This design was run with a modified .lib file in place of the original IHP SG13G2 PDK's. Gate delays, capacitances and power were changed (see the excerpt below), so these are not the results of the original IHP SG13G2. The PDK's .lef, .gds and wire RC files are unchanged.

===== config.mk =====
export PLATFORM = ihp-sg13g2
export DESIGN_NAME = mem_loader_flat
export DESIGN_NICKNAME = d
export VERILOG_FILES = /design/src/rtl/mem_loader_pkg.sv /design/src/rtl/mem_loader_if.sv /design/src/rtl/mem_loader_word_packer.sv /design/src/rtl/mem_loader.sv /design/src/flat_wrapper.sv
export SDC_FILE = /design/constraint.sdc
export NUM_CORES = 1
export LEC_CHECK = 0
export ABC_CLOCK_PERIOD_IN_PS = 1000
export BUFFER_PORTS_ARGS = -buffer_cell sg13g2_buf_4
export CORE_UTILIZATION = 30
export DETAILED_ROUTE_END_ITERATION = 8
export LIB_FILES = /design/modified/sg13g2_stdcell_typ_1p20V_25C.lib
export PLACE_DENSITY_LB_ADDON = 0.2
export RECOVER_POWER = 50
export SYNTH_ARGS = -nofsm -noshare
export SYNTH_HDL_FRONTEND = slang
export SYNTH_SLANG_ARGS = --single-unit

===== constraint.sdc =====
create_clock -name clk -period 1 [get_ports clk]
set_clock_uncertainty 0.15 [all_clocks]
set_input_delay 0.2 -clock clk [delete_from_list [all_inputs] [get_ports clk]]
set_output_delay 0.2 -clock clk [all_outputs]
set_load 0.01 [all_outputs]

===== src/rtl/mem_loader_pkg.sv =====
// mem_loader_pkg: shared types and constants for the memory loader.
//   state_e          - loader FSM states
//   DefaultDigiAddr  - default address of the digit peripheral register
//   LaneFirst/Last   - byte-lane indices within a packed word (lane 0 = [31:24])
//   lane_shift()     - left-shift amount that places a byte into a lane
package mem_loader_pkg;

    typedef enum logic [2:0] {
        StIdle,
        StPack,
        StWrite,
        StVerify,
        StReport,
        StDone
    } state_e;

    localparam logic [31:0] DefaultDigiAddr = 32'h4000_0010;

    localparam logic [1:0] LaneFirst = 2'd0;
    localparam logic [1:0] LaneLast  = 2'd3;

    // Big-endian packing: lane 0 lands in [31:24], lane 3 in [7:0].
    function automatic logic [4:0] lane_shift(input logic [1:0] lane);
        return 5'd24 - {lane, 3'b000};
    endfunction

endpackage


===== src/rtl/mem_loader_if.sv =====
// mem_loader_if: single-cycle data-memory port shared through the bus mux.
//   Address    - byte address
//   Write_data - write data
//   MemWrite   - write strobe
//   MemRead    - read strobe
//   Read_data  - read data, combinational from memory in the same cycle
// Modports: master (bus initiator), slave (memory side).
interface mem_loader_if;

    logic [31:0] Address;
    logic [31:0] Write_data;
    logic        MemWrite;
    logic        MemRead;
    logic [31:0] Read_data;

    modport master (
        output Address,
        output Write_data,
        output MemWrite,
        output MemRead,
        input  Read_data
    );

    modport slave (
        input  Address,
        input  Write_data,
        input  MemWrite,
        input  MemRead,
        output Read_data
    );

endinterface


===== src/rtl/mem_loader_word_packer.sv =====
// word_packer: packs a byte stream big-endian into 32-bit words.
//   clk, reset - clock and synchronous active-high reset
//   clear      - drop any partial word and restart at lane 0
//   load       - accept byte_in into the current lane this cycle
//   byte_in    - stream byte
//   last       - byte_in is the final byte of the stream
//   word       - packed word including the byte being loaded this cycle
//   word_full  - the byte being loaded completes the word (lane 3 or last)
// Lanes not yet filled stay zero, so a word closed early by last is zero-padded.
module word_packer
    import mem_loader_pkg::*;
(
    input  logic        clk,
    input  logic        reset,
    input  logic        clear,
    input  logic        load,
    input  logic [7:0]  byte_in,
    input  logic        last,
    output logic [31:0] word,
    output logic        word_full
);

    logic [1:0]  lane_q;
    logic [31:0] pack_q;

    // Merge the incoming byte combinationally so the write can issue in the next cycle.
    always_comb begin
        word = pack_q;
        if (load) begin
            word = pack_q | (32'(byte_in) << lane_shift(lane_q));
        end
    end

    assign word_full = load && ((lane_q == LaneLast) || last);

    always_ff @(posedge clk) begin
        if (reset || clear) begin
            lane_q <= LaneFirst;
            pack_q <= '0;
        end else if (load) begin
            if (word_full) begin
                lane_q <= LaneFirst;
                pack_q <= '0;
            end else begin
                lane_q <= lane_q + 2'd1;
                pack_q <= word;
            end
        end
    end

endmodule


===== src/rtl/mem_loader.sv =====
// mem_loader: fills data memory from a byte stream, then reports the word count.
//   clk, reset   - clock and synchronous active-high reset
//   start        - pulse to begin a load (ignored while busy)
//   byte_in/byte_valid/byte_last/byte_ready - byte stream handshake
//   bus          - data-memory port (mem_loader_if.master)
//   busy         - load in progress
//   done         - one-cycle pulse on completion
//   error        - sticky: overflow or verify mismatch; cleared by start
//   word_count   - words written in the current or last load
// Optional: define LOADER_VERIFY_EN to read back each written word and compare.
// All outputs are registered.
module mem_loader
    import mem_loader_pkg::*;
#(
    parameter logic [31:0] BASE_ADDR      = 32'h0000_0000,
    parameter int unsigned WORD_COUNT_MAX = 512,
    parameter logic [31:0] DIGI_ADDR      = DefaultDigiAddr
) (
    input  logic                clk,
    input  logic                reset,
    input  logic                start,
    input  logic [7:0]          byte_in,
    input  logic                byte_valid,
    input  logic                byte_last,
    output logic                byte_ready,
    mem_loader_if.master        bus,
    output logic                busy,
    output logic                done,
    output logic                error,
    output logic [9:0]          word_count
);

    localparam logic [9:0] MaxCount = 10'(WORD_COUNT_MAX);

    state_e      state;
    logic        last_q;
    logic        load;
    logic        word_full;
    logic [31:0] word;

    assign load = byte_valid && byte_ready;

    word_packer u_packer (
        .clk       (clk),
        .reset     (reset),
        .clear     (state == StIdle),
        .load      (load),
        .byte_in   (byte_in),
        .last      (byte_last),
        .word      (word),
        .word_full (word_full)
    );

`ifdef LOADER_VERIFY_EN
    logic [31:0] word_q;
`else
    logic unused_read;
    assign unused_read = ^bus.Read_data;
    assign bus.MemRead = 1'b0;
`endif

    always_ff @(posedge clk) begin
        if (reset) begin
            state          <= StIdle;
            last_q         <= 1'b0;
            byte_ready     <= 1'b0;
            bus.Address    <= '0;
            bus.Write_data <= '0;
            bus.MemWrite   <= 1'b0;
            busy           <= 1'b0;
            done           <= 1'b0;
            error          <= 1'b0;
            word_count     <= '0;
`ifdef LOADER_VERIFY_EN
            bus.MemRead    <= 1'b0;
            word_q         <= '0;
`endif
        end else begin
            unique case (state)
                StIdle: begin
                    done <= 1'b0;
                    if (start) begin
                        state      <= StPack;
                        byte_ready <= 1'b1;
                        busy       <= 1'b1;
                        word_count <= '0;
                        error      <= 1'b0;
                    end
                end

                StPack: begin
                    if (word_full) begin
                        if (word_count == MaxCount) begin
                            // Memory full: discard the word, keep draining until last.
                            error <= 1'b1;
                            if (byte_last) begin
                                state          <= StReport;
                                byte_ready     <= 1'b0;
                                bus.MemWrite   <= 1'b1;
                                bus.Address    <= DIGI_ADDR;
                                bus.Write_data <= {22'b0, word_count};
                            end
                        end else begin
                            state          <= StWrite;
                            byte_ready     <= 1'b0;
                            last_q         <= byte_last;
                            bus.MemWrite   <= 1'b1;
                            bus.Address    <= BASE_ADDR + {20'b0, word_count, 2'b00};
                            bus.Write_data <= word;
`ifdef LOADER_VERIFY_EN
                            word_q         <= word;
`endif
                        end
                    end
                end

                StWrite: begin
                    word_count <= word_count + 10'd1;
`ifdef LOADER_VERIFY_EN
                    // Address is held for the read-back.
                    state          <= StVerify;
                    bus.MemWrite   <= 1'b0;
                    bus.MemRead    <= 1'b1;
                    bus.Write_data <= '0;
`else
                    if (last_q) begin
                        state          <= StReport;
                        bus.MemWrite   <= 1'b1;
                        bus.Address    <= DIGI_ADDR;
                        bus.Write_data <= {22'b0, word_count + 10'd1};
                    end else begin
                        state          <= StPack;
                        byte_ready     <= 1'b1;
                        bus.MemWrite   <= 1'b0;
                        bus.Address    <= '0;
                        bus.Write_data <= '0;
                    end
`endif
                end

`ifdef LOADER_VERIFY_EN
                StVerify: begin
                    bus.MemRead <= 1'b0;
                    if (bus.Read_data != word_q) begin
                        error <= 1'b1;
                    end
                    if (last_q) begin
                        state          <= StReport;
                        bus.MemWrite   <= 1'b1;
                        bus.Address    <= DIGI_ADDR;
                        bus.Write_data <= {22'b0, word_count};
                    end else begin
                        state          <= StPack;
                        byte_ready     <= 1'b1;
                        bus.Address    <= '0;
                        bus.Write_data <= '0;
                    end
                end
`endif

                StReport: begin
                    state          <= StDone;
                    bus.MemWrite   <= 1'b0;
                    bus.Address    <= '0;
                    bus.Write_data <= '0;
                    busy           <= 1'b0;
                    done           <= 1'b1;
                end

                StDone: begin
                    state <= StIdle;
                    done  <= 1'b0;
                end

                default: begin
                    state <= StIdle;
                end
            endcase
        end
    end

endmodule


===== src/flat_wrapper.sv =====
// flat-port wrapper written by rule: the top's interface ports become plain ports
module mem_loader_flat import mem_loader_pkg::*;
#(
    parameter logic [31:0] BASE_ADDR      = 32'h0000_0000,
    parameter int unsigned WORD_COUNT_MAX = 512,
    parameter logic [31:0] DIGI_ADDR      = DefaultDigiAddr
)
  (clk, reset, start, byte_in, byte_valid, byte_last, byte_ready, busy, done, error, word_count, bus_Address, bus_Write_data, bus_MemWrite, bus_MemRead, bus_Read_data);
  mem_loader_if bus_i ();
  input  logic clk;
  input  logic reset;
  input  logic start;
  input  logic [7:0] byte_in;
  input  logic byte_valid;
  input  logic byte_last;
  output logic byte_ready;
  output logic busy;
  output logic done;
  output logic error;
  output logic [9:0] word_count;
  output wire logic [$bits(bus_i.Address)-1:0] bus_Address;
  output wire logic [$bits(bus_i.Write_data)-1:0] bus_Write_data;
  output wire logic [$bits(bus_i.MemWrite)-1:0] bus_MemWrite;
  output wire logic [$bits(bus_i.MemRead)-1:0] bus_MemRead;
  input wire logic [$bits(bus_i.Read_data)-1:0] bus_Read_data;
  assign bus_Address = bus_i.Address;
  assign bus_Write_data = bus_i.Write_data;
  assign bus_MemWrite = bus_i.MemWrite;
  assign bus_MemRead = bus_i.MemRead;
  assign bus_i.Read_data = bus_Read_data;
  mem_loader #(.BASE_ADDR(BASE_ADDR), .WORD_COUNT_MAX(WORD_COUNT_MAX), .DIGI_ADDR(DIGI_ADDR)) u_core (.clk(clk), .reset(reset), .start(start), .byte_in(byte_in), .byte_valid(byte_valid), .byte_last(byte_last), .byte_ready(byte_ready), .bus(bus_i), .busy(busy), .done(done), .error(error), .word_count(word_count));
endmodule

===== ihp-sg13g2_excerpts/config.mk =====
# From ihp-sg13g2/config.mk (excerpt)
# A value set with ?= is a default, which the design's own settings replace.
export DONT_USE_CELLS += \
sg13g2_lgcp_1 \
sg13g2_sighold \
sg13g2_slgcp_1 \
sg13g2_dfrbp_2
export IO_PLACER_V ?= Metal2
export IO_PLACER_H ?= Metal3
export CORE_MARGIN ?= 17.5
export PLACE_DENSITY ?= 0.65
export MIN_ROUTING_LAYER    ?= Metal2
export MAX_ROUTING_LAYER    ?= Metal5

===== ihp-sg13g2_excerpts/tech.lef =====
# From ihp-sg13g2/lef/sg13g2_tech.lef (excerpt)
LAYER Metal2
  TYPE ROUTING ;
  DIRECTION VERTICAL ;
  PITCH 0.48 ;
  WIDTH 0.20 ;
END Metal2
LAYER Metal3
  TYPE ROUTING ;
  DIRECTION HORIZONTAL ;
  PITCH 0.42 ;
  WIDTH 0.20 ;
END Metal3
LAYER Metal4
  TYPE ROUTING ;
  DIRECTION VERTICAL ;
  PITCH 0.48 ;
  WIDTH 0.20 ;
END Metal4
LAYER Metal5
  TYPE ROUTING ;
  DIRECTION HORIZONTAL ;
  PITCH 0.42 ;
  WIDTH 0.20 ;
END Metal5
# From ihp-sg13g2/lef/sg13g2_stdcell.lef (excerpt)
SITE CoreSite
  CLASS CORE ;
  SIZE 0.48 BY 3.78 ;
END CoreSite

===== ihp-sg13g2_excerpts/setRC.tcl =====
# From ihp-sg13g2/setRC.tcl (excerpt)
# Resistance in kohm and capacitance in pF, per um of wire. Final timing uses extracted values instead.
set_layer_rc -layer Metal2 -resistance 2.53519E-03 -capacitance 1.69121E-04
set_layer_rc -layer Metal3 -resistance 1.54329E-03 -capacitance 1.82832E-04
set_layer_rc -layer Metal4 -resistance 6.31424E-04 -capacitance 1.66454E-04
set_layer_rc -layer Metal5 -resistance 6.84051E-04 -capacitance 8.57431E-05
set_wire_rc -signal -resistance 2.07259E-03 -capacitance 1.73072E-04
set_wire_rc -clock -resistance 2.48603E-03 -capacitance 1.44812E-04

===== ihp-sg13g2_excerpts/modified/cells.lib =====
/* modified .lib: these are not the original PDK's values */
/* An excerpt, not the whole library; the values are the modified ones that the flow read. Cells:
   for some kinds of gate, the type with the most instances after synthesis of the first run. It
   also covers part of the worst setup path after layout of the first run. Some of that path's arcs
   have their delay table, with only the index points near the path's slews and loads. Where several
   tables fit an arc's edges, the slowest sets its delay; tables that set no delay on this path are
   left out. Further tables are examples, with their first few index points only. Other cells,
   attributes and tables are omitted. */
/* /design/modified/sg13g2_stdcell_typ_1p20V_25C.lib (modified) */
library (sg13g2_stdcell_typ_1p20V_25C) {
  delay_model : table_lookup;
  capacitive_load_unit (1,pf);
  leakage_power_unit : "1pW";
  time_unit : "1ns";
  voltage_unit : "1V";
  nom_voltage : 1.2;
  power_lut_template (POWER_7x7ds1) {
    variable_1 : input_transition_time;
    variable_2 : total_output_net_capacitance;
  }
  lu_table_template (TIMING_DELAY_7x7ds1) {
    variable_1 : input_net_transition;
    variable_2 : total_output_net_capacitance;
  }
  power_lut_template (passive_POWER_7x1ds1) {
    variable_1 : input_transition_time;
  }
  cell (sg13g2_a21oi_1) {
    area : 9.072;
    cell_leakage_power : 163.702;
    pin (Y) {
      direction : "output";
      function : "!((A1*A2)+B1)";
      internal_power () {
        related_pin : "B1";
        rise_power (POWER_7x7ds1) {
          index_1 ("0.0186, 0.0966, 0.174");
          index_2 ("0.001, 0.0234, 0.039");
          values ( \
            "0.00112444, 0.00134879, 0.00132809", \
            "0.00109463, 0.00122401, 0.00124809", \
            "0.00117185, 0.00118562, 0.00121546" \
          );
        }
      }
    }
    pin (A1) {
      direction : "input";
      capacitance : 0.00274267;
      rise_capacitance : 0.00271719;
      fall_capacitance : 0.00276815;
    }
    pin (A2) {
      direction : "input";
      capacitance : 0.00277504;
      rise_capacitance : 0.0028172;
      fall_capacitance : 0.00273288;
    }
    pin (B1) {
      direction : "input";
      capacitance : 0.00261924;
      rise_capacitance : 0.00268341;
      fall_capacitance : 0.00255509;
    }
  }
  cell (sg13g2_a221oi_1) {
    area : 14.5152;
    pin (Y) {
      direction : "output";
      function : "!((A1*A2)+(B1*B2)+C1)";
      timing () {
        related_pin : "B1";
        timing_sense : negative_unate;
        timing_type : combinational;
        when : "(A1 * !A2 * B2 * !C1)";
        cell_rise (TIMING_DELAY_7x7ds1) {
          index_1 ("0.0186, 0.0966, 0.174");
          index_2 ("0.001, 0.0234");
          values ( \
            "0.0753941, 0.234023", \
            "0.096463, 0.257501", \
            "0.111853, 0.278014" \
          );
        }
      }
    }
    pin (A1) {
      direction : "input";
      capacitance : 0.00269956;
      rise_capacitance : 0.00267654;
      fall_capacitance : 0.00272258;
    }
    pin (A2) {
      direction : "input";
      capacitance : 0.00273225;
      rise_capacitance : 0.00277619;
      fall_capacitance : 0.00268831;
    }
    pin (B1) {
      direction : "input";
      capacitance : 0.00266132;
      rise_capacitance : 0.00265375;
      fall_capacitance : 0.00266889;
    }
    pin (B2) {
      direction : "input";
      capacitance : 0.00274874;
      rise_capacitance : 0.00280758;
      fall_capacitance : 0.00268991;
    }
    pin (C1) {
      direction : "input";
      capacitance : 0.00259887;
      rise_capacitance : 0.00266937;
      fall_capacitance : 0.00252837;
    }
  }
  cell (sg13g2_and2_1) {
    area : 9.072;
    cell_leakage_power : 177.517;
    pin (X) {
      direction : "output";
      function : "(A*B)";
    }
    pin (A) {
      direction : "input";
      capacitance : 0.00244086;
      rise_capacitance : 0.0024426;
      fall_capacitance : 0.00243911;
    }
    pin (B) {
      direction : "input";
      capacitance : 0.00243468;
      rise_capacitance : 0.00248592;
      fall_capacitance : 0.00238343;
    }
  }
  cell (sg13g2_and4_2) {
    area : 16.3296;
    pin (X) {
      direction : "output";
      function : "(A*B*C*D)";
      timing () {
        related_pin : "C";
        timing_sense : positive_unate;
        timing_type : combinational;
        cell_rise (TIMING_DELAY_7x7ds1) {
          index_1 ("0.0186, 0.0966");
          index_2 ("0.001, 0.0468, 0.078");
          values ( \
            "0.167384, 0.268066, 0.316728", \
            "0.196965, 0.29839, 0.347291" \
          );
        }
      }
    }
    pin (A) {
      direction : "input";
      capacitance : 0.00227872;
      rise_capacitance : 0.00227035;
      fall_capacitance : 0.0022871;
    }
    pin (B) {
      direction : "input";
      capacitance : 0.00239288;
      rise_capacitance : 0.00243045;
      fall_capacitance : 0.00235531;
    }
    pin (C) {
      direction : "input";
      capacitance : 0.00239077;
      rise_capacitance : 0.00243724;
      fall_capacitance : 0.00234431;
    }
    pin (D) {
      direction : "input";
      capacitance : 0.00239722;
      rise_capacitance : 0.00245271;
      fall_capacitance : 0.00234172;
    }
  }
  cell (sg13g2_buf_1) {
    area : 7.2576;
    cell_leakage_power : 136.793;
    pin (X) {
      direction : "output";
      function : "A";
      timing () {
        related_pin : "A";
        timing_sense : positive_unate;
        timing_type : combinational;
        cell_rise (TIMING_DELAY_7x7ds1) {
          index_1 ("0.0186, 0.0966");
          index_2 ("0.001, 0.0234");
          values ( \
            "0.0367787, 0.0853331", \
            "0.061401, 0.110429" \
          );
        }
      }
    }
    pin (A) {
      direction : "input";
      capacitance : 0.00208232;
      rise_capacitance : 0.00210931;
      fall_capacitance : 0.00205533;
    }
  }
  cell (sg13g2_dfrbpq_1) {
    area : 48.9888;
    cell_leakage_power : 791.3;
    pin (Q) {
      direction : "output";
      function : "IQ";
    }
    pin (CLK) {
      direction : "input";
      capacitance : 0.00224344;
      rise_capacitance : 0.00240517;
      fall_capacitance : 0.00205475;
      internal_power () {
        rise_power (passive_POWER_7x1ds1) {
          index_1 ("0.0186, 0.0966");
          values ( \
            "0.00662808, 0.0063963" \
          );
        }
      }
    }
    pin (D) {
      direction : "input";
      capacitance : 0.00114989;
      rise_capacitance : 0.00114172;
      fall_capacitance : 0.00115807;
    }
    pin (RESET_B) {
      direction : "input";
      capacitance : 0.00412019;
      rise_capacitance : 0.00412824;
      fall_capacitance : 0.00411349;
    }
    ff (IQ,IQN) {
      clear : "RESET_B'";
      clocked_on : "CLK";
      next_state : "D";
    }
  }
  cell (sg13g2_dfrbpq_2) {
    area : 50.8032;
    pin (Q) {
      direction : "output";
      function : "IQ";
      timing () {
        related_pin : "CLK";
        timing_sense : non_unate;
        timing_type : rising_edge;
        cell_rise (TIMING_DELAY_7x7ds1) {
          index_1 ("0.0186, 0.0966, 0.174");
          index_2 ("0.001, 0.0468");
          values ( \
            "0.113886, 0.162687", \
            "0.139419, 0.188214", \
            "0.156886, 0.20567" \
          );
        }
      }
    }
    pin (CLK) {
      direction : "input";
      capacitance : 0.00225104;
      rise_capacitance : 0.00241305;
      fall_capacitance : 0.00206203;
    }
    pin (D) {
      direction : "input";
      capacitance : 0.00115286;
      rise_capacitance : 0.0011448;
      fall_capacitance : 0.00116092;
    }
    pin (RESET_B) {
      direction : "input";
      capacitance : 0.00415588;
      rise_capacitance : 0.00416427;
      fall_capacitance : 0.00414889;
    }
    ff (IQ,IQN) {
      clear : "RESET_B'";
      clocked_on : "CLK";
      next_state : "D";
    }
  }
  cell (sg13g2_inv_1) {
    area : 5.4432;
    cell_leakage_power : 132.307;
    pin (Y) {
      direction : "output";
      function : "!(A)";
      timing () {
        related_pin : "A";
        timing_sense : negative_unate;
        timing_type : combinational;
        cell_rise (TIMING_DELAY_7x7ds1) {
          index_1 ("0.0186, 0.0966, 0.174");
          index_2 ("0.001, 0.0234, 0.039");
          values ( \
            "0.0137783, 0.0568809, 0.0858518", \
            "0.0266884, 0.0853439, 0.115469", \
            "0.0331377, 0.10789, 0.141529" \
          );
        }
      }
    }
    pin (A) {
      direction : "input";
      capacitance : 0.00223661;
      rise_capacitance : 0.00227698;
      fall_capacitance : 0.00219625;
    }
  }
  cell (sg13g2_mux2_1) {
    area : 18.144;
    cell_leakage_power : 376.899;
    pin (X) {
      direction : "output";
      function : "(!S*A0)+(S*A1)";
      timing () {
        related_pin : "A0";
        timing_sense : positive_unate;
        timing_type : combinational;
        cell_rise (TIMING_DELAY_7x7ds1) {
          index_1 ("0.0186, 0.0966");
          index_2 ("0.001, 0.0234");
          values ( \
            "0.0738744, 0.139909", \
            "0.107082, 0.173428" \
          );
        }
      }
    }
    pin (A0) {
      direction : "input";
      capacitance : 0.00272494;
      rise_capacitance : 0.00276655;
      fall_capacitance : 0.00268332;
    }
    pin (A1) {
      direction : "input";
      capacitance : 0.00282692;
      rise_capacitance : 0.00286836;
      fall_capacitance : 0.00278547;
    }
    pin (S) {
      direction : "input";
      capacitance : 0.0049493;
      rise_capacitance : 0.00499466;
      fall_capacitance : 0.00490395;
    }
  }
  cell (sg13g2_nand2_1) {
    area : 7.2576;
    cell_leakage_power : 162.491;
    pin (Y) {
      direction : "output";
      function : "!(A*B)";
    }
    pin (A) {
      direction : "input";
      capacitance : 0.00236646;
      rise_capacitance : 0.00240066;
      fall_capacitance : 0.00233226;
    }
    pin (B) {
      direction : "input";
      capacitance : 0.00244206;
      rise_capacitance : 0.00253874;
      fall_capacitance : 0.00234536;
    }
  }
  cell (sg13g2_nand4_1) {
    area : 10.8864;
    pin (Y) {
      direction : "output";
      function : "!(A*B*C*D)";
      timing () {
        related_pin : "A";
        timing_sense : negative_unate;
        timing_type : combinational;
        cell_fall (TIMING_DELAY_7x7ds1) {
          index_1 ("0.0186, 0.0966");
          index_2 ("0.001, 0.0234");
          values ( \
            "0.0462852, 0.19133", \
            "0.0674599, 0.218296" \
          );
        }
      }
    }
    pin (A) {
      direction : "input";
      capacitance : 0.00235424;
      rise_capacitance : 0.00238003;
      fall_capacitance : 0.00232846;
    }
    pin (B) {
      direction : "input";
      capacitance : 0.00246848;
      rise_capacitance : 0.00254772;
      fall_capacitance : 0.00238923;
    }
    pin (C) {
      direction : "input";
      capacitance : 0.00248384;
      rise_capacitance : 0.0025735;
      fall_capacitance : 0.00239417;
    }
    pin (D) {
      direction : "input";
      capacitance : 0.00245946;
      rise_capacitance : 0.00255944;
      fall_capacitance : 0.00235948;
    }
  }
  cell (sg13g2_nor2_1) {
    area : 7.2576;
    cell_leakage_power : 149.262;
    pin (Y) {
      direction : "output";
      function : "!(A+B)";
      timing () {
        related_pin : "A";
        timing_sense : negative_unate;
        timing_type : combinational;
        cell_rise (TIMING_DELAY_7x7ds1) {
          index_1 ("0.0186, 0.0966, 0.174");
          index_2 ("0.001, 0.0234");
          values ( \
            "0.0260077, 0.107209", \
            "0.0406786, 0.126505", \
            "0.0486502, 0.143342" \
          );
        }
      }
      internal_power () {
        related_pin : "B";
        rise_power (POWER_7x7ds1) {
          index_1 ("0.0186, 0.0966");
          index_2 ("0.001, 0.0234");
          values ( \
            "0.0019538, 0.00231924", \
            "0.00188083, 0.00209769" \
          );
        }
      }
    }
    pin (A) {
      direction : "input";
      capacitance : 0.00218929;
      rise_capacitance : 0.00216877;
      fall_capacitance : 0.00220981;
    }
    pin (B) {
      direction : "input";
      capacitance : 0.00210172;
      rise_capacitance : 0.00215479;
      fall_capacitance : 0.00204864;
    }
  }
  cell (sg13g2_o21ai_1) {
    area : 9.072;
    cell_leakage_power : 219.087;
    pin (Y) {
      direction : "output";
      function : "!((A1+A2)*B1)";
      timing () {
        related_pin : "A1";
        timing_sense : negative_unate;
        timing_type : combinational;
        cell_rise (TIMING_DELAY_7x7ds1) {
          index_1 ("0.0186, 0.0966, 0.174");
          index_2 ("0.001, 0.0234");
          values ( \
            "0.0501311, 0.16772", \
            "0.0715112, 0.192024", \
            "0.085413, 0.212824" \
          );
        }
      }
    }
    pin (A1) {
      direction : "input";
      capacitance : 0.00236009;
      rise_capacitance : 0.00242493;
      fall_capacitance : 0.00229524;
    }
    pin (A2) {
      direction : "input";
      capacitance : 0.00233842;
      rise_capacitance : 0.00246928;
      fall_capacitance : 0.00220756;
    }
    pin (B1) {
      direction : "input";
      capacitance : 0.00224674;
      rise_capacitance : 0.00230973;
      fall_capacitance : 0.00218375;
    }
  }
  cell (sg13g2_or3_1) {
    area : 12.7008;
    cell_leakage_power : 124.361;
    pin (X) {
      direction : "output";
      function : "(A+B+C)";
      timing () {
        related_pin : "A";
        timing_sense : positive_unate;
        timing_type : combinational;
        cell_rise (TIMING_DELAY_7x7ds1) {
          index_1 ("0.0186, 0.0966, 0.174");
          index_2 ("0.001, 0.0234, 0.039");
          values ( \
            "0.0542274, 0.111045, 0.147762", \
            "0.0885713, 0.145721, 0.182403", \
            "0.111921, 0.169987, 0.206638" \
          );
        }
      }
    }
    pin (A) {
      direction : "input";
      capacitance : 0.00207538;
      rise_capacitance : 0.00208385;
      fall_capacitance : 0.00206693;
    }
    pin (B) {
      direction : "input";
      capacitance : 0.0020221;
      rise_capacitance : 0.0020515;
      fall_capacitance : 0.0019927;
    }
    pin (C) {
      direction : "input";
      capacitance : 0.00192246;
      rise_capacitance : 0.00199951;
      fall_capacitance : 0.00184542;
    }
  }
  cell (sg13g2_tiehi) {
    area : 7.2576;
    cell_leakage_power : 56.9048;
    pin (L_HI) {
      direction : "output";
      function : "1";
    }
  }
  cell (sg13g2_xnor2_1) {
    area : 14.5152;
    cell_leakage_power : 210.348;
    pin (Y) {
      direction : "output";
      function : "!(A^B)";
      timing () {
        related_pin : "B";
        timing_sense : non_unate;
        timing_type : combinational;
        cell_rise (TIMING_DELAY_7x7ds1) {
          index_1 ("0.0966, 0.174");
          index_2 ("0.001, 0.0234");
          values ( \
            "0.0543162, 0.155681", \
            "0.0670947, 0.180358" \
          );
        }
      }
    }
    pin (A) {
      direction : "input";
      capacitance : 0.00573423;
      rise_capacitance : 0.00576808;
      fall_capacitance : 0.00570037;
    }
    pin (B) {
      direction : "input";
      capacitance : 0.00519008;
      rise_capacitance : 0.0052118;
      fall_capacitance : 0.00516835;
    }
  }
}

(results with the modified .lib)
== Cells and area after synthesis of the first run, for the excerpt's cell types ==
Instances and area
  dfrbpq_1: count 96, area of all instances 4702.9 sq um
  a21oi_1: count 74, area of all instances 671.3 sq um
  nor2_1: count 61, area of all instances 442.7 sq um
  buf_1: count 43, area of all instances 312.1 sq um
  nand2_1: count 32, area of all instances 232.2 sq um
  or3_1: count 18, area of all instances 228.6 sq um
  inv_1: count 17, area of all instances 92.5 sq um
  a221oi_1: count 10, area of all instances 145.2 sq um
  o21ai_1: count 10, area of all instances 90.7 sq um
  and2_1: count 9, area of all instances 81.6 sq um
  mux2_1: count 8, area of all instances 145.2 sq um
  xnor2_1: count 6, area of all instances 87.1 sq um
  nand4_1: count 3, area of all instances 32.7 sq um
  tiehi: count 1, area of all instances 7.3 sq um
  other types (21): count 116, area of all instances 1545.8 sq um
  total: count 504, area of all instances 8817.9 sq um

== Cell delays on the worst setup path of the routed design of the first run ==
Loads are pin plus wire capacitance. Wire resistance can move a delay away from a plain table lookup.
Launch
  kind: register to register
  launch clock arrival: 0.2020 ns
Arc by arc
  dfrbpq_2: arc CLK->Q, edges rise->rise, input wire delay 0.0000 ns, slew at the input 0.0192 ns, load capacitance 0.0179 pF, cell delay 0.1320 ns
  and4_2: arc C->X, edges rise->rise, input wire delay 0.0002 ns, slew at the input 0.0333 ns, load capacitance 0.0198 pF, cell delay 0.2143 ns
  nand4_1: arc A->Y, edges rise->fall, input wire delay 0.0003 ns, slew at the input 0.0742 ns, load capacitance 0.0095 pF, cell delay 0.1180 ns
  xnor2_1: arc B->Y, edges fall->rise, input wire delay 0.0001 ns, slew at the input 0.1133 ns, load capacitance 0.0144 pF, cell delay 0.1192 ns
  a21oi_2: arc A1->Y, edges rise->fall, input wire delay 0.0003 ns, slew at the input 0.1094 ns, load capacitance 0.0059 pF, cell delay 0.0623 ns
  a221oi_1: arc B1->Y, edges fall->rise, input wire delay 0.0001 ns, slew at the input 0.0408 ns, load capacitance 0.0031 pF, cell delay 0.0964 ns
At the end point
  data arrival time: 0.9451 ns
  required time: 0.9602 ns
  path slack: 0.0152 ns

(results with the modified .lib)
==> impl_metrics.env, run 1 <==
export IMPL_clock_sinks=96
export IMPL_r2r_start="u_core.word_count[2]"
export IMPL_fmax_mhz=1015
export IMPL_swShare=0.2006
export IMPL_drive_gt1_frac=0.1535
export IMPL_worstPathArrival_ns=0.95
export IMPL_outcome="finished, violations left"
export IMPL_dieArea_sq_um=42620
export IMPL_hold_path_class="input pin to flip-flop"
export IMPL_slew_viol_final=0
export IMPL_synth_most_common_cell="dfrbpq_1"
export IMPL_cap_violations=0
export IMPL_final_cells=782
export IMPL_cp_end_kind="flip-flop"
export IMPL_crit_path_max_incr_delay_ns=0.21
export IMPL_synth_area_leaders="dfrbpq_1 53%, a21oi_1 7.6%, nor2_1 5.0%, buf_1 3.5%, nor3_1 2.9%"
export IMPL_cp_max_fo=5
export IMPL_taps=0
export IMPL_switching_power_mw=1.290
export IMPL_synth_main_ff_cell="dfrbpq_1"
export IMPL_clk_pin_slew_ns=0.02
export IMPL_power_share_sequential=0.492
export IMPL_combPwrFrac=0.051
export IMPL_cts_htree_levels=4
export IMPL_n_antenna_cell=0
export IMPL_tightest_slew_ns=0.1492
export IMPL_leakage_nw=1138
export IMPL_wirelength_um=18480
export IMPL_placementRows=44
export IMPL_cp_slowest_cell="and4_2"
export IMPL_violations="max-fanout violations"
export IMPL_path_class="flip-flop to flip-flop"
export IMPL_worstPathCellList="and4_2, nand4_1, xnor2_1, a21oi_2, a221oi_1"
export IMPL_numCtsBuffers=17
export IMPL_finalCritPeriodShare=0.9848
export IMPL_start_util=0.3103
export IMPL_setup_worst_path_start="u_core.word_count[2]"
export IMPL_finalSetupViolations=0
export IMPL_core_sq_um=28420
export IMPL_multiInputGateArea_sq_um=3271
export IMPL_rsz0062_at_grt="yes"
export IMPL_synth_top_cell_area_share=0.5333
export IMPL_die_w_um=206.4
export IMPL_hp_start="byte_in[7]"
export IMPL_holdPathStages=3
export IMPL_drc=0
export IMPL_peakVddDrop_v=0.006717
export IMPL_clockPowerShare=0.458
export IMPL_netlist_area_sq_um=8818
export IMPL_powerDensity_nw_per_um2=542.5
export IMPL_synth_cell_types=35
export IMPL_worst_r2r_path_depth=5
export IMPL_total_power_mw=6.434
export IMPL_hold_viol=0
export IMPL_grt_max_degree=17
export IMPL_max_slew_margin=0.9405
export IMPL_routabilityCongestion=0.4876
export IMPL_fillers=1780
export IMPL_firstDrtPassIters=4
export IMPL_cts_tree="built"
export IMPL_cts_buffer_depth=2
export IMPL_insertion_delay_ns=0.20
export IMPL_ys_seq_area_frac=0.5333
export IMPL_drt_iter0_drc=152
export IMPL_power_internal_mw=5.142
export IMPL_grt_pass1_wl_um=28400
export IMPL_dr_total_vias=3991
export IMPL_drtAntennaViolNets=0
export IMPL_synth_common_cells="96 x dfrbpq_1, 74 x a21oi_1, 61 x nor2_1"
export IMPL_fin_crit_ns=0.9848
export IMPL_avgSynthCellArea_sq_um=17.50
export IMPL_regArea_sq_um=4717
export IMPL_viasPerCell=5.104
export IMPL_synth_cells=504
export IMPL_ios=125
export IMPL_yosysWarningCount=1
export IMPL_critical_path_required_ns=0.96
export IMPL_yosysTopAreaCell="dfrbpq_1"
export IMPL_wl_per_cell_um=23.63
export IMPL_dp_cells=734
export IMPL_port_buffers=70
export IMPL_fin_nets=814
export IMPL_synth_seq_cells=96
export IMPL_grt_pass1_vias=4198
export IMPL_area_growth_pct=34.49
export IMPL_place_hpwl_um=14680
export IMPL_drv_fanout=1
export IMPL_track_usage=0.05934
export IMPL_gr_total_overflow=0
export IMPL_root_buffer="buf_8"
export IMPL_startpoint_type="flip-flop"
export IMPL_die_h_um=206.4
export IMPL_antenna_found_initial=0
layout make-up:
cell class | instances | area share
Sequential cell | 96 | 0.3978
Multi-Input combinational cell | 321 | 0.2759
Timing Repair Buffer | 198 | 0.1740
Clock buffer | 32 | 0.07237
Tie cell | 118 | 0.07222
Inverter | 17 | 0.007803
timing repair:
action,4_1_cts,5_1_grt
cloned,0,0
setup buffers,4,8
resized for setup,3,37
hold buffers,5,0
pin swaps,3,27
setup endpoints to repair,4,43
endpoints found under the hold margin,7,0
per-layer routing:
layer / GRT usage / routed length, um / up-vias
Metal4: 0.0009395 / 285 / 2
Metal2: 0.1474 / 10150 / 1756
Metal1: - / - / 2184
Metal5: 0 / 10 / -
Metal3: 0.09447 / 8032 / 49
kinds of logic (layout without fill, tap and decap cells):
family / count (synthesis) / count (layout) / share of synthesized area
compound gates: 107 / 107 / 0.1220
xor+xnor: 9 / 9 / 0.01481
buf+inv: 85 / 247 / 0.1070
flops: 96 / 96 / 0.5333
mux: 9 / 9 / 0.01872
other cells: 2 / 118 / 0.001646
simple gates: 196 / 196 / 0.2025
power groups by stage:
stage	combinational [mW]	clock, mW	sequential [mW]
after global routing	0.374	3.19	3.16
after CTS	0.317	3.04	3.16
after detailed placement	0.305	0	3.18
final	0.326	2.94	3.16
after floorplan	0.167	0	3.19
after global placement	0.300	0	3.18
cell usage in the layout (no fill, tap or decap), types with 9 or more instances in the layout:
cell type,Yosys,layout
buf_2,7,16
nand2_1,32,24
a21oi_1,74,61
dfrbpq_1,96,88
nor3_1,28,28
inv_1,17,17
nand3b_1,9,9
or3_1,18,18
nor2_1,61,60
dlygate4sd2_1,0,10
nand2_2,3,11
tiehi,1,96
buf_8,10,10
a221oi_1,10,10
o21ai_1,10,10
buf_1,43,140
buf_16,4,19
tielo,1,22
buf_4,4,30
a21oi_2,4,17
through the flow:
stage	hold WS, ns	worst slack [ns]	setup TNS (ns)	util	cell area [sq um]
detailed placement	0.03391	-0.06669	-1.972	0.3827	10880
global route	0.004700	-0.03947	-0.5499	0.4173	11860
CTS	0.0001165	0.001327	0	0.4172	11860
finish	0.01177	0.01518	0	0.4173	11860
floorplan	0.02208	-0.01725	-0.1035	-	9667
global placement	0.02934	-0.05884	-1.705	0.3827	10880
sequential cells by signal, indices dropped and copies added (netlist names):
| register | count |
|---|---|
| u_core.bus.Address | 11 |
| u_core.bus.MemWrite | 1 |
| u_core.bus.Write_data | 32 |
| u_core.busy | 1 |
| u_core.byte_ready | 1 |
| u_core.done | 1 |
| u_core.error | 1 |
| u_core.last_q | 1 |
| u_core.state | 3 |
| u_core.u_packer.lane_q | 2 |
| u_core.u_packer.pack_q | 32 |
| u_core.word_count | 10 |
worst max-delay path, delay by kind of cell, from the launching register on:
family	cells	cell delay, ns
AO/OA/AOI/OAI	2	0.16
XOR/XNOR	1	0.12
AND/OR/NAND/NOR	2	0.33
flip-flops	1	0.13
final timing paths:
| kind | endpoint | slack [ns] |
|---|---|---|
| worst min-delay path | u_core.u_packer.pack_q[31] | 0.01 |
| worst max-delay path | u_core.bus.Write_data[7] | 0.02 |
| worst min register to register | u_core.busy | 0.04 |
| worst max register to register | u_core.bus.Write_data[7] | 0.02 |
Power figures use the tool's default switching activity.
==> run 2, diff against run 1 <==
==> constraint.sdc (replaced) <==
create_clock -name clk -period 1 [get_ports clk]
set_clock_uncertainty 0.15 [all_clocks]
set_input_delay 0 -clock clk [delete_from_list [all_inputs] [get_ports clk]]
set_output_delay 0 -clock clk [all_outputs]
set_load 0.01 [all_outputs]
(results with the modified .lib)
==> impl_metrics.env, run 2 (synthesis gave the netlist of run 1 again) <==
export IMPL_utilization=0.4108
export IMPL_viasPerCell=5.190
export IMPL_tightest_slew_ns=0.1625
export IMPL_power_share_sequential=0.490
export IMPL_area_growth_pct=32.39
export IMPL_root_buffer="buf_8"
export IMPL_violations="max-fanout violations"
export IMPL_cp_top_family="simple AND/OR/NAND/NOR gates"
export IMPL_path_class="flip-flop to flip-flop"
export IMPL_hold_path_endpoint="u_core.u_packer.pack_q[9]"
export IMPL_cts_htree_levels=4
export IMPL_outcome="finished, violations left"
export IMPL_fillers=1792
export IMPL_final_cell_area_sq_um=11670
export IMPL_setup_slack_ns=0.005760
export IMPL_place_hpwl_um=14530
export IMPL_peakVddDrop_v=0.02053
export IMPL_powerDensity_nw_per_um2=552.9
export IMPL_antenna_found_initial=0
export IMPL_layout_common_cells="116 x buf_1, 96 x tiehi, 88 x dfrbpq_1"
export IMPL_max_slew_margin=0.9352
export IMPL_cts_tree="built"
export IMPL_clockPowerShare=0.460
export IMPL_fmax_mhz=1006
export IMPL_ios=125
export IMPL_n_antenna_cell=0
export IMPL_hp_start="u_core.u_packer.pack_q[9]"
export IMPL_fin_crit_ns=0.9942
export IMPL_drc=0
export IMPL_cap_violations=0
export IMPL_combPwrFrac=0.050
export IMPL_place_ws_ns=-0.03750
export IMPL_startpoint_type="flip-flop"
export IMPL_drtAntennaViolNets=0
export IMPL_gr_total_overflow=0
export IMPL_wl_per_cell_um=24.06
export IMPL_finalCritPeriodShare=0.9942
export IMPL_swShare=0.2035
export IMPL_grt_pass1_vias=4326
export IMPL_dpl_cell_area_sq_um=10620
export IMPL_routabilityCongestion=0.4870
export IMPL_port_buffers=70
export IMPL_drt_iter0_drc=143
export IMPL_wirelength_um=18360
export IMPL_power_internal_mw=5.140
export IMPL_dieArea_sq_um=42620
export IMPL_slew_viol_final=0
export IMPL_finalSetupViolations=0
export IMPL_clock_sinks=96
export IMPL_crit_path_max_incr_delay_ns=0.21
export IMPL_critical_path_required_ns=0.98
export IMPL_r2r_end="u_core.bus.Write_data[9]"
export IMPL_placementRows=44
export IMPL_clk_pin_slew_ns=0.02
export IMPL_switching_power_mw=1.314
export IMPL_cp_slowest_cell="and4_2"
export IMPL_rsz0062_at_grt="yes"
export IMPL_insertion_delay_ns=0.20
export IMPL_grt_max_degree=17
export IMPL_drv_fanout=1
export IMPL_fin_nets=795
export IMPL_die_w_um=206.4
export IMPL_hold_viol=0
export IMPL_rrSetupSlack_ns=0.006
export IMPL_numCtsBuffers=17
export IMPL_drive_gt1_frac=0.1507
export IMPL_start_util=0.3103
export IMPL_leakage_nw=1146
export IMPL_worst_path_buf_inv=1
export IMPL_firstDrtPassIters=4
export IMPL_reg_top3="u_core.bus.Write_data: 32 flops, u_core.u_packer.pack_q: 32 flops, u_core.bus.Address: 11 flops"
export IMPL_die_h_um=206.4
export IMPL_worstPathArrival_ns=0.97
export IMPL_worstPathCellList="and4_2, buf_2, nand3_1, xnor2_1, a221oi_1, nor3_1"
export IMPL_final_common_cell="buf_1"
export IMPL_taps=0
export IMPL_hold_path_class="flip-flop to flip-flop"
export IMPL_core_sq_um=28420
export IMPL_dr_total_vias=3960
export IMPL_grt_pass1_wl_um=28920
export IMPL_cp_end_kind="flip-flop"
export IMPL_cts_buffer_depth=2
export IMPL_cp_max_fo=4
export IMPL_r2r_start="u_core.word_count[2]"
export IMPL_worst_r2r_path_depth=6
export IMPL_holdPathStages=2
export IMPL_track_usage=0.06021
==> run 2: routing by layer <==
layer / global-route usage / share of wire / wire length [um]
Metal2: 0.1501 / 0.55 / 10160
Metal4: 0 / 0.0093 / 171
Metal3: 0.09618 / 0.44 / 8029
Metal5: 0 / 0 / 0
==> run 2: worst register-to-register path, stage delays in order (launching register included) <==
cell and delay (ns):
dfrbpq_2 0.13, and4_2 0.21, buf_2 0.08, nand3_1 0.09
xnor2_1 0.09, a221oi_1 0.14, nor3_1 0.03
==> run 2: cell type report <==
cell class	count	area, sq um	share of cell area
multi-input combinational	321	3248	0.2782
sequential	96	4717	0.4041
clock buffer	32	858.2	0.07352
tie	118	856.4	0.07336
timing repair buffer	179	1901	0.1629
inverter	17	92.53	0.007927
==> run 2: timing repair <==
item | CTS | global route
pin swaps | 6 | 21
setup buffers | 3 | 7
gates resized for setup | 5 | 42
hold buffers | 12 | 0
setup endpoints to repair | 9 | 60
endpoints found under the hold margin | 85 | 0
==> run 2: how the worst max path moves through the flow <==
stage | startpoint | endpoint | slack [ns] | cells past startpoint
final | u_core.word_count[2] | u_core.bus.Write_data[9] | 0.006 | 6
after global routing | u_core.word_count[2] | u_core.bus.Write_data[9] | -0.04 | 6
after CTS | u_core.word_count[0] | u_core.bus.Write_data[9] | -0.004 | 6
after detailed placement | u_core.word_count[3] | u_core.bus.Write_data[9] | -0.04 | 6
after global placement | u_core.word_count[5] | u_core.bus.Write_data[9] | -0.01 | 6
after floorplan | u_core.word_count[2] | u_core.bus.Address[10] | -0.02 | 7
==> run 2: power groups by stage <==
stage	Combinational [mW]	Sequential, mW	Clock [mW]
after floorplan	0.167	3.19	0
after global placement	0.284	3.18	0
after detailed placement	0.286	3.18	0
after CTS	0.313	3.16	3.04
after global routing	0.373	3.16	3.19
final	0.322	3.16	2.97
==> run 2: per-stage QoR <==
step	cells	hold slack, ns	TNS [ns]	power, mW
global placement	709	-0.02289	-0.02496	3.467
finish	763	0.03540	0	6.455
floorplan	620	-0.07318	-0.1035	3.353
global route	763	0.04281	-0.8518	6.730
detailed placement	709	-0.02347	-0.07883	3.470
CTS	756	0.01564	-0.003934	6.512
==> run 3, diff against run 2 <==
--- a/config.mk
+++ b/config.mk
@@ -5,9 +5,10 @@
 export SDC_FILE = /design/constraint.sdc
 export NUM_CORES = 1
 export LEC_CHECK = 0
-export ABC_CLOCK_PERIOD_IN_PS = 1000
+export ABC_CLOCK_PERIOD_IN_PS = 800
 export BUFFER_PORTS_ARGS = -buffer_cell sg13g2_buf_4
 export CORE_UTILIZATION = 30
+export CTS_BUF_LIST = sg13g2_buf_16
 export DETAILED_ROUTE_END_ITERATION = 8
 export LIB_FILES = /design/modified/sg13g2_stdcell_typ_1p20V_25C.lib
 export PLACE_DENSITY_LB_ADDON = 0.2
==> constraint.sdc (replaced) <==
create_clock -name clk -period 0.8 [get_ports clk]
set_clock_uncertainty 0.15 [all_clocks]
set_input_delay 0 -clock clk [delete_from_list [all_inputs] [get_ports clk]]
set_output_delay 0 -clock clk [all_outputs]
set_load 0.01 [all_outputs]
(results with the modified .lib)
==> impl_metrics.env, run 3 (synthesis gave the netlist of run 1 again) <==
export IMPL_core_sq_um=28420
export IMPL_reg_top3="u_core.bus.Write_data: 32 flops, u_core.u_packer.pack_q: 32 flops, u_core.bus.Address: 11 flops"
export IMPL_startpoint_type="flip-flop"
export IMPL_area_growth_pct=46.26
export IMPL_start_util=0.3103
export IMPL_leakage_nw=1101
export IMPL_cap_violations=0
export IMPL_drive_gt1_frac=0.2533
export IMPL_hold_viol=4
export IMPL_grt_pass1_wl_um=30050
export IMPL_slew_viol_final=0
export IMPL_drt_iter0_drc=167
export IMPL_grt_pass1_vias=4505
export IMPL_finalSetupTns_ns=-8.351
export IMPL_combPwrFrac=0.061
export IMPL_metal2Wirelength_um=10940
export IMPL_viasPerCell=5.048
export IMPL_dieArea_sq_um=42620
export IMPL_power_internal_mw=6.463
export IMPL_wl_metal3_um=8335
export IMPL_power_share_sequential=0.485
export IMPL_gr_total_overflow=0
export IMPL_hold_path_class="input pin to flip-flop"
export IMPL_path_class="flip-flop to flip-flop"
export IMPL_powerDensity_nw_per_um2=632.8
export IMPL_swShare=0.2080
export IMPL_wirelength_um=19720
export IMPL_antenna_found_initial=0
export IMPL_fin_nets=857
export IMPL_rsz0062_at_grt="yes"
export IMPL_cp_max_fo=7
export IMPL_peakVddDrop_v=0.01564
export IMPL_clockPowerShare=0.454
export IMPL_track_usage=0.06256
export IMPL_port_buffers=70
export IMPL_max_slew_margin=0.9386
export IMPL_cts_tree="built"
export IMPL_placementRows=44
export IMPL_drc=0
export IMPL_violations="negative hold slack, max-fanout violations, negative setup slack"
export IMPL_layout_common_cells="130 x buf_1, 96 x tiehi, 87 x dfrbpq_1"
export IMPL_cts_buffer_depth=2
export IMPL_die_h_um=206.4
export IMPL_firstDrtPassIters=4
export IMPL_numCtsBuffers=17
export IMPL_tightest_slew_ns=0.1538
export IMPL_die_w_um=206.4
export IMPL_critical_path_required_ns=0.72
export IMPL_dp_cells=753
export IMPL_routabilityCongestion=0.4937
export IMPL_root_buffer="buf_16"
export IMPL_wl_per_cell_um=23.91
export IMPL_total_power_mw=8.161
export IMPL_drv_fanout=1
export IMPL_fin_crit_ns=0.9971
export IMPL_dr_total_vias=4165
export IMPL_ios=125
export IMPL_drtAntennaViolNets=0
export IMPL_place_hpwl_um=15050
export IMPL_worstPathArrival_ns=0.91
export IMPL_finalCritPeriodShare=1.246
export IMPL_final_common_cell="buf_1"
export IMPL_fillers=1731
export IMPL_routed_top_layer="Metal4"
export IMPL_utilization=0.4538
export IMPL_insertion_delay_ns=0.16
export IMPL_clk_pin_slew_ns=0.02
export IMPL_setup_slack_ns=-0.1971
export IMPL_clock_sinks=96
export IMPL_fmax_mhz=1003
export IMPL_cts_htree_levels=4
export IMPL_switching_power_mw=1.697
export IMPL_dr_wl_metal4_um=451
export IMPL_n_antenna_cell=0
export IMPL_taps=0
export IMPL_cp_end_kind="flip-flop"
export IMPL_holdWs_ns=-0.04519
export IMPL_outcome="finished, violations left"
export IMPL_grt_max_degree=17
export IMPL_final_cells=825
export IMPL_finalSetupViolations=59
-- run 3: cell types whose count changed in the layout (fill, tap and decap cells not counted), moves of 12 or more --
cell,change
a21oi_1,-19
a21oi_2,+19
buf_1,+14
buf_4,+15
buf_8,+22
inv_1,+14
nor2_1,-12
nor2_2,+12
nor3_1,-17
nor3_2,+17
-- run 3: power by group through the flow --
stage | clock [mW] | sequential, mW | combinational, mW
6_report | 3.71 | 3.96 | 0.496
5_1_grt | 4.01 | 3.96 | 0.566
4_1_cts | 3.81 | 3.96 | 0.465
3_5_place_dp | 0 | 3.98 | 0.407
3_3_place_gp | 0 | 3.98 | 0.406
2_1_floorplan | 0 | 3.98 | 0.219
-- run 3: through the flow --
step	instance area [sq um]	setup WS [ns]
2_1_floorplan	9820	-0.2159
5_1_grt	12900	-0.2594
6_report	12900	-0.1971
3_5_place_dp	11210	-0.2069
3_3_place_gp	11210	-0.2024
4_1_cts	12590	-0.2086
-- run 3: worst paths after layout --
path | startpoint | end | cells past startpoint | slack, ns
min reg2reg | u_core.busy | u_core.busy | 2 | 0.03
max reg2reg | u_core.word_count[8] | u_core.bus.Write_data[6] | 8 | -0.20
min | byte_valid | u_core.u_packer.lane_q[0] | 6 | -0.05
max | u_core.word_count[8] | u_core.bus.Write_data[6] | 8 | -0.20
-- run 3: area by class of cell --
type / count / area, sq um / area share
Clock buffer: 17 / 771.1 / 0.05979
Timing Repair Buffer: 241 / 2816 / 0.2183
Clock inverter: 15 / 81.65 / 0.006331
Tie cell: 118 / 856.4 / 0.06640
Inverter: 17 / 94.35 / 0.007316
Sequential cell: 96 / 4719 / 0.3659
Multi-Input combinational cell: 321 / 3558 / 0.2759
-- run 3: routing by layer --
metal,up-vias,GRT usage
Metal1,2287,-
Metal2,1823,0.1562
Metal3,55,0.09862
Metal4,0,0.001461
Metal5,-,0
-- run 3: worst max-delay path: stages, from the launching register on --
cell and delay (ns):
dfrbpq_1 0.12, nor4_2 0.12, nand4_1 0.09, buf_2 0.08, a21oi_2 0.10, buf_8 0.09
buf_8 0.06, a21oi_2 0.02, a221oi_1 0.10
-- run 3: what timing repair did --
| item | CTS | global route |
|---|---|---|
| gates resized for setup | 37 | 84 |
| cloned | 0 | 0 |
| pin swaps | 24 | 34 |
| endpoints found under the hold margin | 75 | 4 |
| hold buffers | 12 | 1 |
| endpoints found under the setup margin | 70 | 91 |
| setup buffers | 17 | 18 |
